[src/rtl/mem_port_arbiter_pkg.sv]
// Shared types for the fetch/load-store memory port arbiter.
package mem_port_arbiter_pkg;

  localparam int WORD_W = 32;
  localparam int STRB_W = WORD_W / 8;

  // Requester identity; also the index into the 2-way arbiter request vector.
  typedef enum logic {
    OWNER_I = 1'b0,
    OWNER_D = 1'b1
  } owner_e;

  // One entry of the 1-deep response pipeline, captured on the grant edge.
  typedef struct packed {
    logic       valid;
    owner_e     owner;
    logic       is_write;
    logic [1:0] offset;
  } resp_pipe_t;

endpackage

[src/rtl/mem_port_arbiter_if.sv]
// Requester handshakes plus the single-port memory bus.
// slave = arbiter side, master = requesters and memory side.
interface mem_port_arbiter_if #(
  parameter int ADDR_WIDTH = 12
);
  import mem_port_arbiter_pkg::*;

  // fetch port
  logic                    i_req_valid;
  logic                    i_req_ready;
  logic [ADDR_WIDTH-1:0]   i_addr;
  logic                    i_resp_valid;
  logic [WORD_W-1:0]       i_rdata;
  // load/store port
  logic                    d_req_valid;
  logic                    d_req_ready;
  logic [ADDR_WIDTH-1:0]   d_addr;
  logic                    d_we;
  logic [WORD_W-1:0]       d_wdata;
  logic [STRB_W-1:0]       d_wstrb;
  logic                    d_resp_valid;
  logic [WORD_W-1:0]       d_rdata;
  // memory side
  logic                    mem_en;
  logic                    mem_we;
  logic [ADDR_WIDTH-3:0]   mem_addr;
  logic [WORD_W-1:0]       mem_wdata;
  logic [STRB_W-1:0]       mem_wstrb;
  logic [WORD_W-1:0]       mem_rdata;

  modport slave (
    input  i_req_valid, i_addr,
    output i_req_ready, i_resp_valid, i_rdata,
    input  d_req_valid, d_addr, d_we, d_wdata, d_wstrb,
    output d_req_ready, d_resp_valid, d_rdata,
    output mem_en, mem_we, mem_addr, mem_wdata, mem_wstrb,
    input  mem_rdata
  );

  modport master (
    output i_req_valid, i_addr,
    input  i_req_ready, i_resp_valid, i_rdata,
    output d_req_valid, d_addr, d_we, d_wdata, d_wstrb,
    input  d_req_ready, d_resp_valid, d_rdata,
    input  mem_en, mem_we, mem_addr, mem_wdata, mem_wstrb,
    output mem_rdata
  );

endinterface

[src/rtl/mem_port_arbiter_rr_arbiter2.sv]
// 2-way round-robin arbiter. req_i[0] is requester I, req_i[1] is D.
// On a tie the requester that did not win last time is granted.
module rr_arbiter2
  import mem_port_arbiter_pkg::*;
(
  input  logic       clk,
  input  logic       rst,
  input  logic [1:0] req_i,
  output logic [1:0] gnt_o,
  output logic       gnt_valid_o,
  output owner_e     gnt_owner_o
);

  owner_e last_grant_q, last_grant_d;

  // Grant decode: single requester wins outright, tie goes away from last winner.
  always_comb begin
    gnt_o = 2'b00;
    if (req_i == 2'b11)
      gnt_o = (last_grant_q == OWNER_D) ? 2'b01 : 2'b10;
    else
      gnt_o = req_i;
  end

  assign gnt_valid_o = |gnt_o;
  assign gnt_owner_o = gnt_o[1] ? OWNER_D : OWNER_I;

  // Last winner only moves when a grant is actually issued.
  always_comb begin
    last_grant_d = last_grant_q;
    if (gnt_valid_o)
      last_grant_d = gnt_owner_o;
  end

  // Reset to D so that I wins the first tie.
  always_ff @(posedge clk) begin
    if (rst) last_grant_q <= OWNER_D;
    else     last_grant_q <= last_grant_d;
  end

endmodule

[src/rtl/mem_port_arbiter.sv]
// Arbitrates one single-port synchronous word memory between the fetch
// port (read-only) and the load/store port. One access per cycle, response
// one cycle later, read data shifted down by the byte offset (zero-filled).
module mem_port_arbiter
  import mem_port_arbiter_pkg::*;
#(
  parameter int ADDR_WIDTH = 12
) (
  input  logic                clk,
  input  logic                rst,
  mem_port_arbiter_if.slave   bus
);

  logic [1:0]        req;
  logic [1:0]        gnt;
  logic              gnt_valid;
  owner_e            gnt_owner;
  logic [1:0]        gnt_offset;
  resp_pipe_t        resp_q, resp_d;
  logic [WORD_W-1:0] rdata_aligned;

  // Requests are masked during reset so nothing reaches the memory that cycle.
  assign req = {bus.d_req_valid, bus.i_req_valid} & {2{~rst}};

  rr_arbiter2 u_arb (
    .clk         (clk),
    .rst         (rst),
    .req_i       (req),
    .gnt_o       (gnt),
    .gnt_valid_o (gnt_valid),
    .gnt_owner_o (gnt_owner)
  );

  assign bus.i_req_ready = gnt[0];
  assign bus.d_req_ready = gnt[1];

  // Memory drive for the granted port; strobes only when actually writing.
  always_comb begin
    bus.mem_en    = 1'b0;
    bus.mem_we    = 1'b0;
    bus.mem_addr  = '0;
    bus.mem_wdata = '0;
    bus.mem_wstrb = '0;
    gnt_offset    = 2'b00;
    if (gnt_valid) begin
      bus.mem_en = 1'b1;
      if (gnt_owner == OWNER_D) begin
        bus.mem_addr = bus.d_addr[ADDR_WIDTH-1:2];
        gnt_offset   = bus.d_addr[1:0];
        bus.mem_we   = bus.d_we;
        if (bus.d_we) begin
          bus.mem_wdata = bus.d_wdata;
          bus.mem_wstrb = bus.d_wstrb;
        end
      end else begin
        bus.mem_addr = bus.i_addr[ADDR_WIDTH-1:2];
        gnt_offset   = bus.i_addr[1:0];
      end
    end
  end

  // Next pipeline entry describes the access issued this cycle.
  always_comb begin
    resp_d          = '0;
    resp_d.valid    = gnt_valid;
    resp_d.owner    = gnt_owner;
    resp_d.is_write = gnt_valid && (gnt_owner == OWNER_D) && bus.d_we;
    resp_d.offset   = gnt_offset;
  end

  // Response pipeline; reset drops whatever was in flight.
  always_ff @(posedge clk) begin
    if (rst) resp_q <= '0;
    else     resp_q <= resp_d;
  end

  // Byte-offset alignment: low byte of the response is the addressed byte,
  // upper bytes zero-filled, no wrap into the next word.
  assign rdata_aligned = bus.mem_rdata >> {resp_q.offset, 3'b000};

  // Route the response to its owner; write acks carry zero data.
  always_comb begin
    bus.i_resp_valid = resp_q.valid && (resp_q.owner == OWNER_I);
    bus.d_resp_valid = resp_q.valid && (resp_q.owner == OWNER_D);
    bus.i_rdata      = '0;
    bus.d_rdata      = '0;
    if (bus.i_resp_valid)
      bus.i_rdata = rdata_aligned;
    if (bus.d_resp_valid && !resp_q.is_write)
      bus.d_rdata = rdata_aligned;
  end

endmodule

[src/flat_wrapper.sv]
// flat-port wrapper written by rule: the top's interface ports become plain ports
module mem_port_arbiter_flat import mem_port_arbiter_pkg::*;
#(
  parameter int ADDR_WIDTH = 12
)
  (clk, rst, bus_i_req_valid, bus_i_addr, bus_i_req_ready, bus_i_resp_valid, bus_i_rdata, bus_d_req_valid, bus_d_addr, bus_d_we, bus_d_wdata, bus_d_wstrb, bus_d_req_ready, bus_d_resp_valid, bus_d_rdata, bus_mem_en, bus_mem_we, bus_mem_addr, bus_mem_wdata, bus_mem_wstrb, bus_mem_rdata);
  mem_port_arbiter_if #(.ADDR_WIDTH(ADDR_WIDTH)) bus_i ();
  input  logic clk;
  input  logic rst;
  input wire logic [$bits(bus_i.i_req_valid)-1:0] bus_i_req_valid;
  input wire logic [$bits(bus_i.i_addr)-1:0] bus_i_addr;
  output wire logic [$bits(bus_i.i_req_ready)-1:0] bus_i_req_ready;
  output wire logic [$bits(bus_i.i_resp_valid)-1:0] bus_i_resp_valid;
  output wire logic [$bits(bus_i.i_rdata)-1:0] bus_i_rdata;
  input wire logic [$bits(bus_i.d_req_valid)-1:0] bus_d_req_valid;
  input wire logic [$bits(bus_i.d_addr)-1:0] bus_d_addr;
  input wire logic [$bits(bus_i.d_we)-1:0] bus_d_we;
  input wire logic [$bits(bus_i.d_wdata)-1:0] bus_d_wdata;
  input wire logic [$bits(bus_i.d_wstrb)-1:0] bus_d_wstrb;
  output wire logic [$bits(bus_i.d_req_ready)-1:0] bus_d_req_ready;
  output wire logic [$bits(bus_i.d_resp_valid)-1:0] bus_d_resp_valid;
  output wire logic [$bits(bus_i.d_rdata)-1:0] bus_d_rdata;
  output wire logic [$bits(bus_i.mem_en)-1:0] bus_mem_en;
  output wire logic [$bits(bus_i.mem_we)-1:0] bus_mem_we;
  output wire logic [$bits(bus_i.mem_addr)-1:0] bus_mem_addr;
  output wire logic [$bits(bus_i.mem_wdata)-1:0] bus_mem_wdata;
  output wire logic [$bits(bus_i.mem_wstrb)-1:0] bus_mem_wstrb;
  input wire logic [$bits(bus_i.mem_rdata)-1:0] bus_mem_rdata;
  assign bus_i.i_req_valid = bus_i_req_valid;
  assign bus_i.i_addr = bus_i_addr;
  assign bus_i_req_ready = bus_i.i_req_ready;
  assign bus_i_resp_valid = bus_i.i_resp_valid;
  assign bus_i_rdata = bus_i.i_rdata;
  assign bus_i.d_req_valid = bus_d_req_valid;
  assign bus_i.d_addr = bus_d_addr;
  assign bus_i.d_we = bus_d_we;
  assign bus_i.d_wdata = bus_d_wdata;
  assign bus_i.d_wstrb = bus_d_wstrb;
  assign bus_d_req_ready = bus_i.d_req_ready;
  assign bus_d_resp_valid = bus_i.d_resp_valid;
  assign bus_d_rdata = bus_i.d_rdata;
  assign bus_mem_en = bus_i.mem_en;
  assign bus_mem_we = bus_i.mem_we;
  assign bus_mem_addr = bus_i.mem_addr;
  assign bus_mem_wdata = bus_i.mem_wdata;
  assign bus_mem_wstrb = bus_i.mem_wstrb;
  assign bus_i.mem_rdata = bus_mem_rdata;
  mem_port_arbiter #(.ADDR_WIDTH(ADDR_WIDTH)) u_core (.clk(clk), .rst(rst), .bus(bus_i));
endmodule
[config.mk]
export PLATFORM = ihp-sg13g2
export DESIGN_NAME = mem_port_arbiter_flat
export DESIGN_NICKNAME = d
export VERILOG_FILES = /design/src/rtl/mem_port_arbiter_pkg.sv /design/src/rtl/mem_port_arbiter_if.sv /design/src/rtl/mem_port_arbiter_rr_arbiter2.sv /design/src/rtl/mem_port_arbiter.sv /design/src/flat_wrapper.sv
export SDC_FILE = /design/constraint.sdc
export NUM_CORES = 1
export LEC_CHECK = 0
export BUFFER_PORTS_ARGS = -buffer_cell sg13g2_buf_2
export CAP_MARGIN = 20
export CORE_ASPECT_RATIO = 0.6
export CORE_MARGIN = 22
export CORE_UTILIZATION = 30
export CTS_BUF_LIST = sg13g2_buf_4
export DETAILED_ROUTE_END_ITERATION = 8
export PLACE_DENSITY = 0.67
export SLEW_MARGIN = 20
export SYNTH_ARGS = -nofsm -noshare
export SYNTH_HDL_FRONTEND = slang
export SYNTH_HIERARCHICAL = 1
export SYNTH_SLANG_ARGS = --single-unit
[constraint.sdc]
create_clock -name clk -period 3.1 [get_ports clk]
set_input_delay 0.465 -clock clk [delete_from_list [all_inputs] [get_ports clk]]
set_output_delay 0.465 -clock clk [all_outputs]
set_load 0.01 [all_outputs]
== Word-level counts from Yosys, hierarchy flattened ==
Index checks and enable logic that the tools add are counted.

* Flip-flop bits (word level): 6
* Bits of input ports: 97
* Output and inout bits: 116
* Word-level logic and storage cells: 36

* Eq/ne operators: 1
* Shifts and indexed selects: 1
* Multiplexer cells: 17
* Bitwise gates (word level): 4
* Reductions and logical operators: 8

{| class="wikitable"
|+ Operator list
! operator !! count
|-
| 32-bit 2-to-1 mux || 5
|-
| 32-bit by 5-bit >> shifter with 32-bit output || 1
|-
| 10-bit 2-to-1 mux || 2
|-
| 4-bit 2-to-1 mux || 3
|-
| 2-bit 2-to-1 mux || 3
|-
| 1-bit logical AND || 5
|-
| 1-bit 2-to-1 mux || 4
|-
| 2-bit OR reduction || 2
|-
| 1-bit inverter || 3
|-
| 2-bit bitwise AND || 1
|-
| 2-bit equality test (second input constant) || 1
|-
| 1-bit zero test || 1
|}

== Depth between registers and ports, before layout ==
Gate-level depths: netlist of run 1.

* Depth in word-level cells: 7
* Mapped depth: 8
* Mapped depth without buffers: 5

== Hierarchy ==
Netlist of run 1, hierarchy kept.

{| class="wikitable"
|+ Modules (own cells, without submodules)
! module !! times used !! cells an instance !! area each (um^2) !! seq. area each (um^2)
|-
| mem_port_arbiter || 1 || 254 || 2943.0 || 244.9
|-
| rr_arbiter2 || 1 || 10 || 127.0 || 49.0
|}

== Least setup slack after synthesis of run 1 ==
OpenSTA, ideal clock, no wires.

* Path kind: in2out
* From: input port bus_d_req_valid
* To: output port bus_mem_wdata[22]
* Arrival time: 1253 ps
* Required time: 2635 ps
* Path slack: 1382 ps
* Stages on the path: 8
* Path through: nor2b_1 inv_1 a21oi_1 buf_8 and3_1 buf_4 buf_8 and2_1

* Cells in the longest elaborated chain, start to end: 6

{| class="wikitable"
|+ RTL lines
! item !! line !! source
|-
| from (decl) || flat_wrapper.sv:15 || <nowiki>input wire logic [$bits(bus_i.d_req_valid)-1:0] bus_d_req_valid;</nowiki>
|-
| 2-bit bitwise AND * || mem_port_arbiter.sv:23 || <nowiki>assign req = {bus.d_req_valid, bus.i_req_valid} & {2{~rst}};</nowiki>
|-
| 2-bit equality test || mem_port_arbiter_rr_arbiter2.sv:19 || <nowiki>if (req_i == 2'b11)</nowiki>
|-
| 2-bit 2-to-1 mux * || mem_port_arbiter_rr_arbiter2.sv:19 ||
|-
| 1-bit 2-to-1 mux * || mem_port_arbiter_rr_arbiter2.sv:26 || <nowiki>assign gnt_owner_o = gnt_o[1] ? OWNER_D : OWNER_I;</nowiki>
|-
| via u_core.gnt_owner || mem_port_arbiter.sv:17 || <nowiki>owner_e gnt_owner;</nowiki>
|-
| 32-bit 2-to-1 mux * || mem_port_arbiter.sv:47 || <nowiki>if (gnt_owner == OWNER_D) begin</nowiki>
|-
| 32-bit 2-to-1 mux * || mem_port_arbiter.sv:45 || <nowiki>if (gnt_valid) begin</nowiki>
|-
| to (decl) || flat_wrapper.sv:26 || <nowiki>output wire logic [$bits(bus_i.mem_wdata)-1:0] bus_mem_wdata;</nowiki>
|}

Mark *: on every way through the listed nets, which the timed path passes. The rest lies on a longest branch.

== Worst setup path after layout of run 1 ==
* From: input port rst
* To: output port bus_mem_wdata[28]

* Cells in the longest elaborated chain, start to end: 7

{| class="wikitable"
|+ RTL lines
! item !! line !! source
|-
| from (decl) || flat_wrapper.sv:9 || <nowiki>input logic rst;</nowiki>
|-
| 1-bit inverter * || mem_port_arbiter.sv:23 ||
|-
| 2-bit bitwise AND * || mem_port_arbiter.sv:23 ||
|-
| via u_core.req[1] || mem_port_arbiter.sv:14 || <nowiki>logic [1:0] req;</nowiki>
|-
| 2-bit equality test || mem_port_arbiter_rr_arbiter2.sv:19 ||
|-
| 2-bit 2-to-1 mux * || mem_port_arbiter_rr_arbiter2.sv:19 ||
|-
| 1-bit 2-to-1 mux || mem_port_arbiter_rr_arbiter2.sv:26 ||
|-
| 32-bit 2-to-1 mux || mem_port_arbiter.sv:47 ||
|-
| 32-bit 2-to-1 mux * || mem_port_arbiter.sv:45 ||
|}

Marked as above.

==> results of run 1 <==
==> through the flow <==
step           power (mW)  instances  util [%]  instance area, um2  setup WS [ps]
6_report           0.3486        487     49.74                4892          949.1
5_1_grt            0.3694        487     49.74                4892          787.7
4_1_cts            0.3494        487     49.74                4892          946.4
2_1_floorplan      0.2122        268         -                3099           1382
3_5_place_dp       0.2948        484     49.30                4848          950.4
3_3_place_gp       0.2916        484     49.30                4848           1029
==> area by class of cell <==
class | instances | area (um2) | share of cell area (%)
tie cells | 6 | 43.55 | 0.8902
repair buffers | 240 | 2126 | 43.47
multi-input cells | 221 | 2324 | 47.51
inverters | 11 | 59.88 | 1.224
clock buffers | 3 | 43.55 | 0.8902
flip-flops and latches | 6 | 293.9 | 6.009
==> worst register-to-register path, delay by kind of cell (launching register included) <==
family / cells / stage delay [ps]
buffers and inverters: 1 / 170
and+or+nand+nor: 1 / 100
DFF: 1 / 180
AOI/OAI and AO/OA: 2 / 270
==> cell families after synthesis <==
family,share of synthesized area [%]
compound gates,12.71
buf+inv,14.24
flops,9.574
mux,15.43
other cells,0.4728
simple gates,47.58
==> where the power goes <==
part           switching (mW)  internal [mW]  total (mW)
clock network          0.0183         0.0352      0.0538
registers             0.00186          0.108       0.110
logic                  0.0879         0.0972       0.185
total                   0.108          0.240       0.349
==> cell usage in the layout, fill, tap and decap left out, drive strengths merged, types with 6 or more instances in the layout <==
master    n
a21oi    19
and2     81
buf     243
dfrbpq    6
inv      11
mux2     26
nand2b   14
nand3    16
nand3b   11
nand4     8
nor2b    14
o21ai    24
tiehi     6
==> flip-flops by register name, summed over array words and instances, names as in the netlist <==
signal                     flops
u_core/u_arb/last_grant_q      1
u_core/resp_q                  5
==> final timing paths <==
| kind | end | depth (start not counted) | slack, ps |
|---|---|---|---|
| max | bus_mem_wdata[28] | 9 | 950 |
| min | u_core/u_arb/last_grant_q | 2 | 350 |
| max reg2reg | u_core/resp_q[0] | 4 | 2250 |
| min reg2reg | u_core/u_arb/last_grant_q | 2 | 350 |
==> per-layer routing <==
metal	up-vias	share of wire, %	global-route usage [%]
Metal5	-	0	0
Metal4	0	0.46	0
Metal3	18	52	15.31
Metal2	1121	47	17.75
Metal1	1319	-	-
==> key figures, run 1 <==
Outcome
  – Run status: finished, final reports clean

Route
  – Drt first-iter violations: 100
  – Metal2 WL: between 6 and 7 mm
  – DR WL Metal3: between 7 and 8 mm
  – DRC: 0
  – Final wirelength: approximately 14 mm
  – First-pass DRT Iterations: 4
  – Routed length per placed instance: between 20 and 30 um
  – DR vias/cell: between 5 and 6
  – Metal4 WL: between 60 and 70 um
  – Vias: about 2,500
  – Detail Route Antenna Nets: 0

Critical path
  – Bufs and invs on worst path: 5
  – Slowest stage delay, CP: roughly 240 ps
  – CP Data Required Time: 2630 ps
  – Critical path, cell by cell: buf_2, nor2b_1, inv_1, a21oi_1, and3_1, buf_1, buf_1, and2_1, buf_2
  – Startpoint class of the critical path: primary input
  – Kind of critical path: primary input to output pin
  – Master of the slowest instance on the critical path: and3_1
  – Critical Path Start: rst
  – Max FO, Critical Path: 8
  – Crit path capture type: output pin
  – Delay-heaviest family, CP: buffers and inverters
  – Critical Path AT: 1690 ps
  – Critical R2R Launch: u_core/u_arb/last_grant_q

Clock tree
  – Clock Tree Root: buf_4
  – CTS Buf Count: 3
  – Max Buffers Root-to-Sink: 2
  – Worst-Skew Late Latency: 160 ps
  – H-tree levels: 1
  – Hold_buf cts: 0
  – Clock Pin Slew Worst Setup and Hold Paths: 30 ps
  – Post-CTS resize count: 0
  – Setup bufs post-CTS: 0
  – CTS tree: done
  – Clk sink count: 6

Timing
  – Min cycle time layout: 2151 ps
  – Fmax: ~460 MHz
  – Setup repair after global routing missed its margin: false
  – Pins over their fanout limit: 0
  – Min Hold Slack: approximately 350 ps
  – TNS Setup: 0 ps
  – Layout Skew: ~1.6 ps
  – Slew Viols, Final: 0
  – Worst slew pin tran: ~340 ps
  – Setup violations, final: 0
  – Final hold vios: 0
  – Slew margin rel.: slightly below 90%
  – Fin crit share: 69.38%

Die
  – Die Footprint: 21,360 um2
  – Tapcell count: 0
  – Die height: roughly 120 um
  – Row count: 20
  – Core Box Area: ~9800 um2
  – Die Width: about 170 um
  – Io pins: 213
  – Starting Density: 31.22%

Power
  – Peak VDD IR: 1047 uV
  – Power per cell area: approximately 70 nW/um2
  – Leak Pwr: between 300 and 400 nW

Synth
  – Ys Warns: 5
  – Syn Area/Cell: ~12 um2
  – Cell variety after synth: 25
  – Sequential fraction of the synthesis area: under 10%
  – Cell count after synthesis: between 200 and 300
  – Post-Syn Area: a little over 3000 um2
  – Area share of the largest cell type after synthesis: between 20% and 30%
  – Post-synth top flop: dfrbpq_1
  – Largest cells by area after synthesis: and2_1 (24%), mux2_1 (15%), dfrbpq_1 (9.6%)
  – Post-synth top cells: and2_1 (81), mux2_1 (25), o21ai_1 (24)
  – Top-count cell post-synth: and2_1
  – Flops & latches, synth: 6
  – Dominant cell type by area after synthesis: and2_1

GRT
  – Tot GR Track Use: between 8 and 9%
  – Initial antenna violation count: 0
  – Largest net degree at the start of global routing: 9
  – First-pass GRT wire length: 19.25 mm
  – Vias in the first global route: approximately 2,600
  – Total congestion overflow: 0

Min path
  – Hold Startpoint: u_core/u_arb/last_grant_q
  – Worst hold-check path type: flop to flop

Final layout
  – Antenna cell count: 0
  – # nets final: 586
  – Layout area overhead: 59.34%
  – Fillers: 648
  – Layout cell share with drive strength beyond 1: 45.59%

Placement
  – PortBufs: 212
  – GP Congestion: around 0.65
  – HPWL Detailed: 12.45 mm

Job
  – Max cap viols: 0
(Power assumes the default switching activity.)
==> run 2, diff against run 1 <==
==> constraint.sdc (replaced) <==
create_clock -name clk -period 2 [get_ports clk]
set_input_delay 0.3 -clock clk [delete_from_list [all_inputs] [get_ports clk]]
set_output_delay 0.3 -clock clk [all_outputs]
set_load 0.01 [all_outputs]
==> key figures, run 2 (same netlist as run 1, synthesis figures left out) <==
Placement
  – Placed inst area: 4857 um2 (+0.19%)
  – GP Congestion: 0.6520 (+0.35%)
  – HPWL Detailed: 12.60 mm (+1.1%)
  – PortBufs: 212 (unchanged)

Final layout
  – Core Util, Final: 49.83% (+0.092 points)
  – Layout area overhead: 59.63%
  – Final Cell Area: 4901 um2 (+0.19%)
  – Commonest non-fill, non-tap cells in the layout: buf_2 (213), and2_1 (81), buf_1 (28), mux2_1 (25), o21ai_1 (24)
  – Top flop regs: u_core/resp_q (5), u_core/u_arb/last_grant_q (1)
  – Antenna cell count: 0 (unchanged)
  – Commonest non-fill, non-tap cell in the layout: buf_2
  – Number of flip-flops in the largest register: 5 (unchanged)
  – # nets final: 587 (+0.17%)
  – Register name with the most flops: u_core/resp_q
  – Layout cell share with drive strength beyond 1: 45.70% (+0.11 points)

Timing
  – Min cycle time layout: 1753 ps
  – Slew margin rel.: 84.99% (-1.6 points)
  – Setup repair after global routing missed its margin: false
  – Setup violations, final: 0 (unchanged)
  – Worst slew pin tran: 376.5 ps (+40.49 ps)
  – Slew Viols, Final: 0 (unchanged)
  – Fin crit share: between 80% and 90%
  – Final hold vios: 0 (unchanged)
  – TNS Setup: 0 ps (unchanged)
  – Fmax: ~570 MHz
  – Layout Skew: 0.8933 ps (-0.6761 ps)
  – Pins over their fanout limit: 0 (unchanged)

Critical path
  – Startpoint class of the critical path: primary input
  – Delay-heaviest family, CP: buffers and inverters
  – Slowest stage delay, CP: 230 ps (about the same)
  – CP Data Required Time: 1700 ps (-930 ps)
  – Bufs and invs on worst path: 5 (unchanged)
  – Master of the slowest instance on the critical path: and3_1
  – Kind of critical path: primary input to output pin
  – Max FO, Critical Path: 6 (-2)
  – Critical Path Start: rst
  – Critical path, cell by cell: buf_2, nor2b_1, inv_1, a21oi_1, and3_1, buf_1, buf_1, and2_1, buf_2
  – Critical R2R Launch: u_core/u_arb/last_grant_q
  – Critical Path AT: 1450 ps (-240 ps)
  – Crit path capture type: output pin

Clock tree
  – Clock Tree Root: buf_4
  – CTS tree: done
  – Clock Pin Slew Worst Setup and Hold Paths: 30 ps (about the same)
  – Setup bufs post-CTS: 0 (unchanged)
  – CTS Buf Count: 3 (unchanged)
  – Clk sink count: 6 (unchanged)
  – H-tree levels: 1 (unchanged)
  – Worst-Skew Late Latency: 160 ps (about the same)
  – Post-CTS resize count: 0 (unchanged)
  – Max Buffers Root-to-Sink: 2 (unchanged)
  – Hold_buf cts: 0 (unchanged)

Route
  – Metal4 WL: 130 um (+110%)
  – Final wirelength: 13.87 mm (+0.57%)
  – Uppermost layer routed: Metal4
  – DRC: 0 (unchanged)
  – First-pass DRT Iterations: 4 (unchanged)
  – DR vias/cell: 5.006 (-0.81%)
  – Drt first-iter violations: 50 (-50%)
  – Routed length per placed instance: 28.42 um (+0.36%)
  – Detail Route Antenna Nets: 0 (unchanged)
  – DR WL Metal3: 7.226 mm (-0.17%)
  – Vias: 2,443 (-0.61%)
  – Metal2 WL: 6.511 mm (+0.35%)

Min path
  – Hold Startpoint: rst
  – Worst hold-check path type: primary input to flop

Die
  – Io pins: 213 (unchanged)
  – Row count: 20 (unchanged)
  – Core Box Area: 9834 um2 (unchanged)
  – Die Width: 174.6 um (unchanged)
  – Starting Density: 31.22% (unchanged)
  – Die height: 122.4 um (unchanged)
  – Die Footprint: 21,360 um2 (unchanged)
  – Tapcell count: 0 (unchanged)

Outcome
  – Run status: finished, final reports clean

GRT
  – Vias in the first global route: 2,654 (+2.0%)
  – Total congestion overflow: 0 (unchanged)
  – First-pass GRT wire length: 19.58 mm (+1.8%)
  – Tot GR Track Use: 8.406% (+0.21 points)
  – Initial antenna violation count: 0 (unchanged)
  – Largest net degree at the start of global routing: 9 (unchanged)

Power
  – Leak Pwr: 338.1 nW (+1.4%)
  – Total chip power: 0.5395 mW (+55%)
  – Power per cell area: 110.1 nW/um2 (+54%)
  – Peak VDD IR: 799.7 uV (-24%)

Job
  – Max cap viols: 0 (unchanged)
[run 2: stage by stage]
stage	setup WS, ps	hold slack, ps	cells
6_report	246.7	290.8	488
5_1_grt	122.1	300.8	488
4_1_cts	246.2	284.9	488
3_5_place_dp	250.0	363.1	485
3_3_place_gp	312.6	339.4	485
2_1_floorplan	612.2	311.8	268
[run 2: routing by layer]
metal / up-vias / GRT usage (%)
Metal2: 1090 / 18.38
Metal5: - / 0
Metal3: 32 / 15.57
Metal4: 0 / 0
Metal1: 1321 / -
[run 2: worst reg2reg max path, stage by stage (launching register included)]
cell and delay, ps:
dfrbpq_1 190, a21oi_1 210, buf_1 180, nand2b_1 100, a21oi_1 60
[run 2: report_power, final]
group | total, mW | internal (mW) | switching, mW
Sequential | 0.170 | 0.167 | 0.00296
Combinational | 0.288 | 0.151 | 0.137
Clock | 0.0812 | 0.0545 | 0.0264
[run 2: area by class of cell]
class / instances / area, um2
fill: 636 / 4933
multi-input combinational: 221 / 2324
clock buffer: 3 / 43.55
timing repair buffer: 241 / 2136
tie: 6 / 43.55
inverter: 11 / 59.88
sequential: 6 / 293.9
[run 2: path summary, 6_finish.rpt]
kind,to,slack (ps),cells after the start
worst max-delay path,bus_mem_wdata[18],250,9
worst min-delay path,u_core/resp_q[3],290,2
worst max register to register,u_core/resp_q[0],1150,4
worst min register to register,u_core/u_arb/last_grant_q,370,2
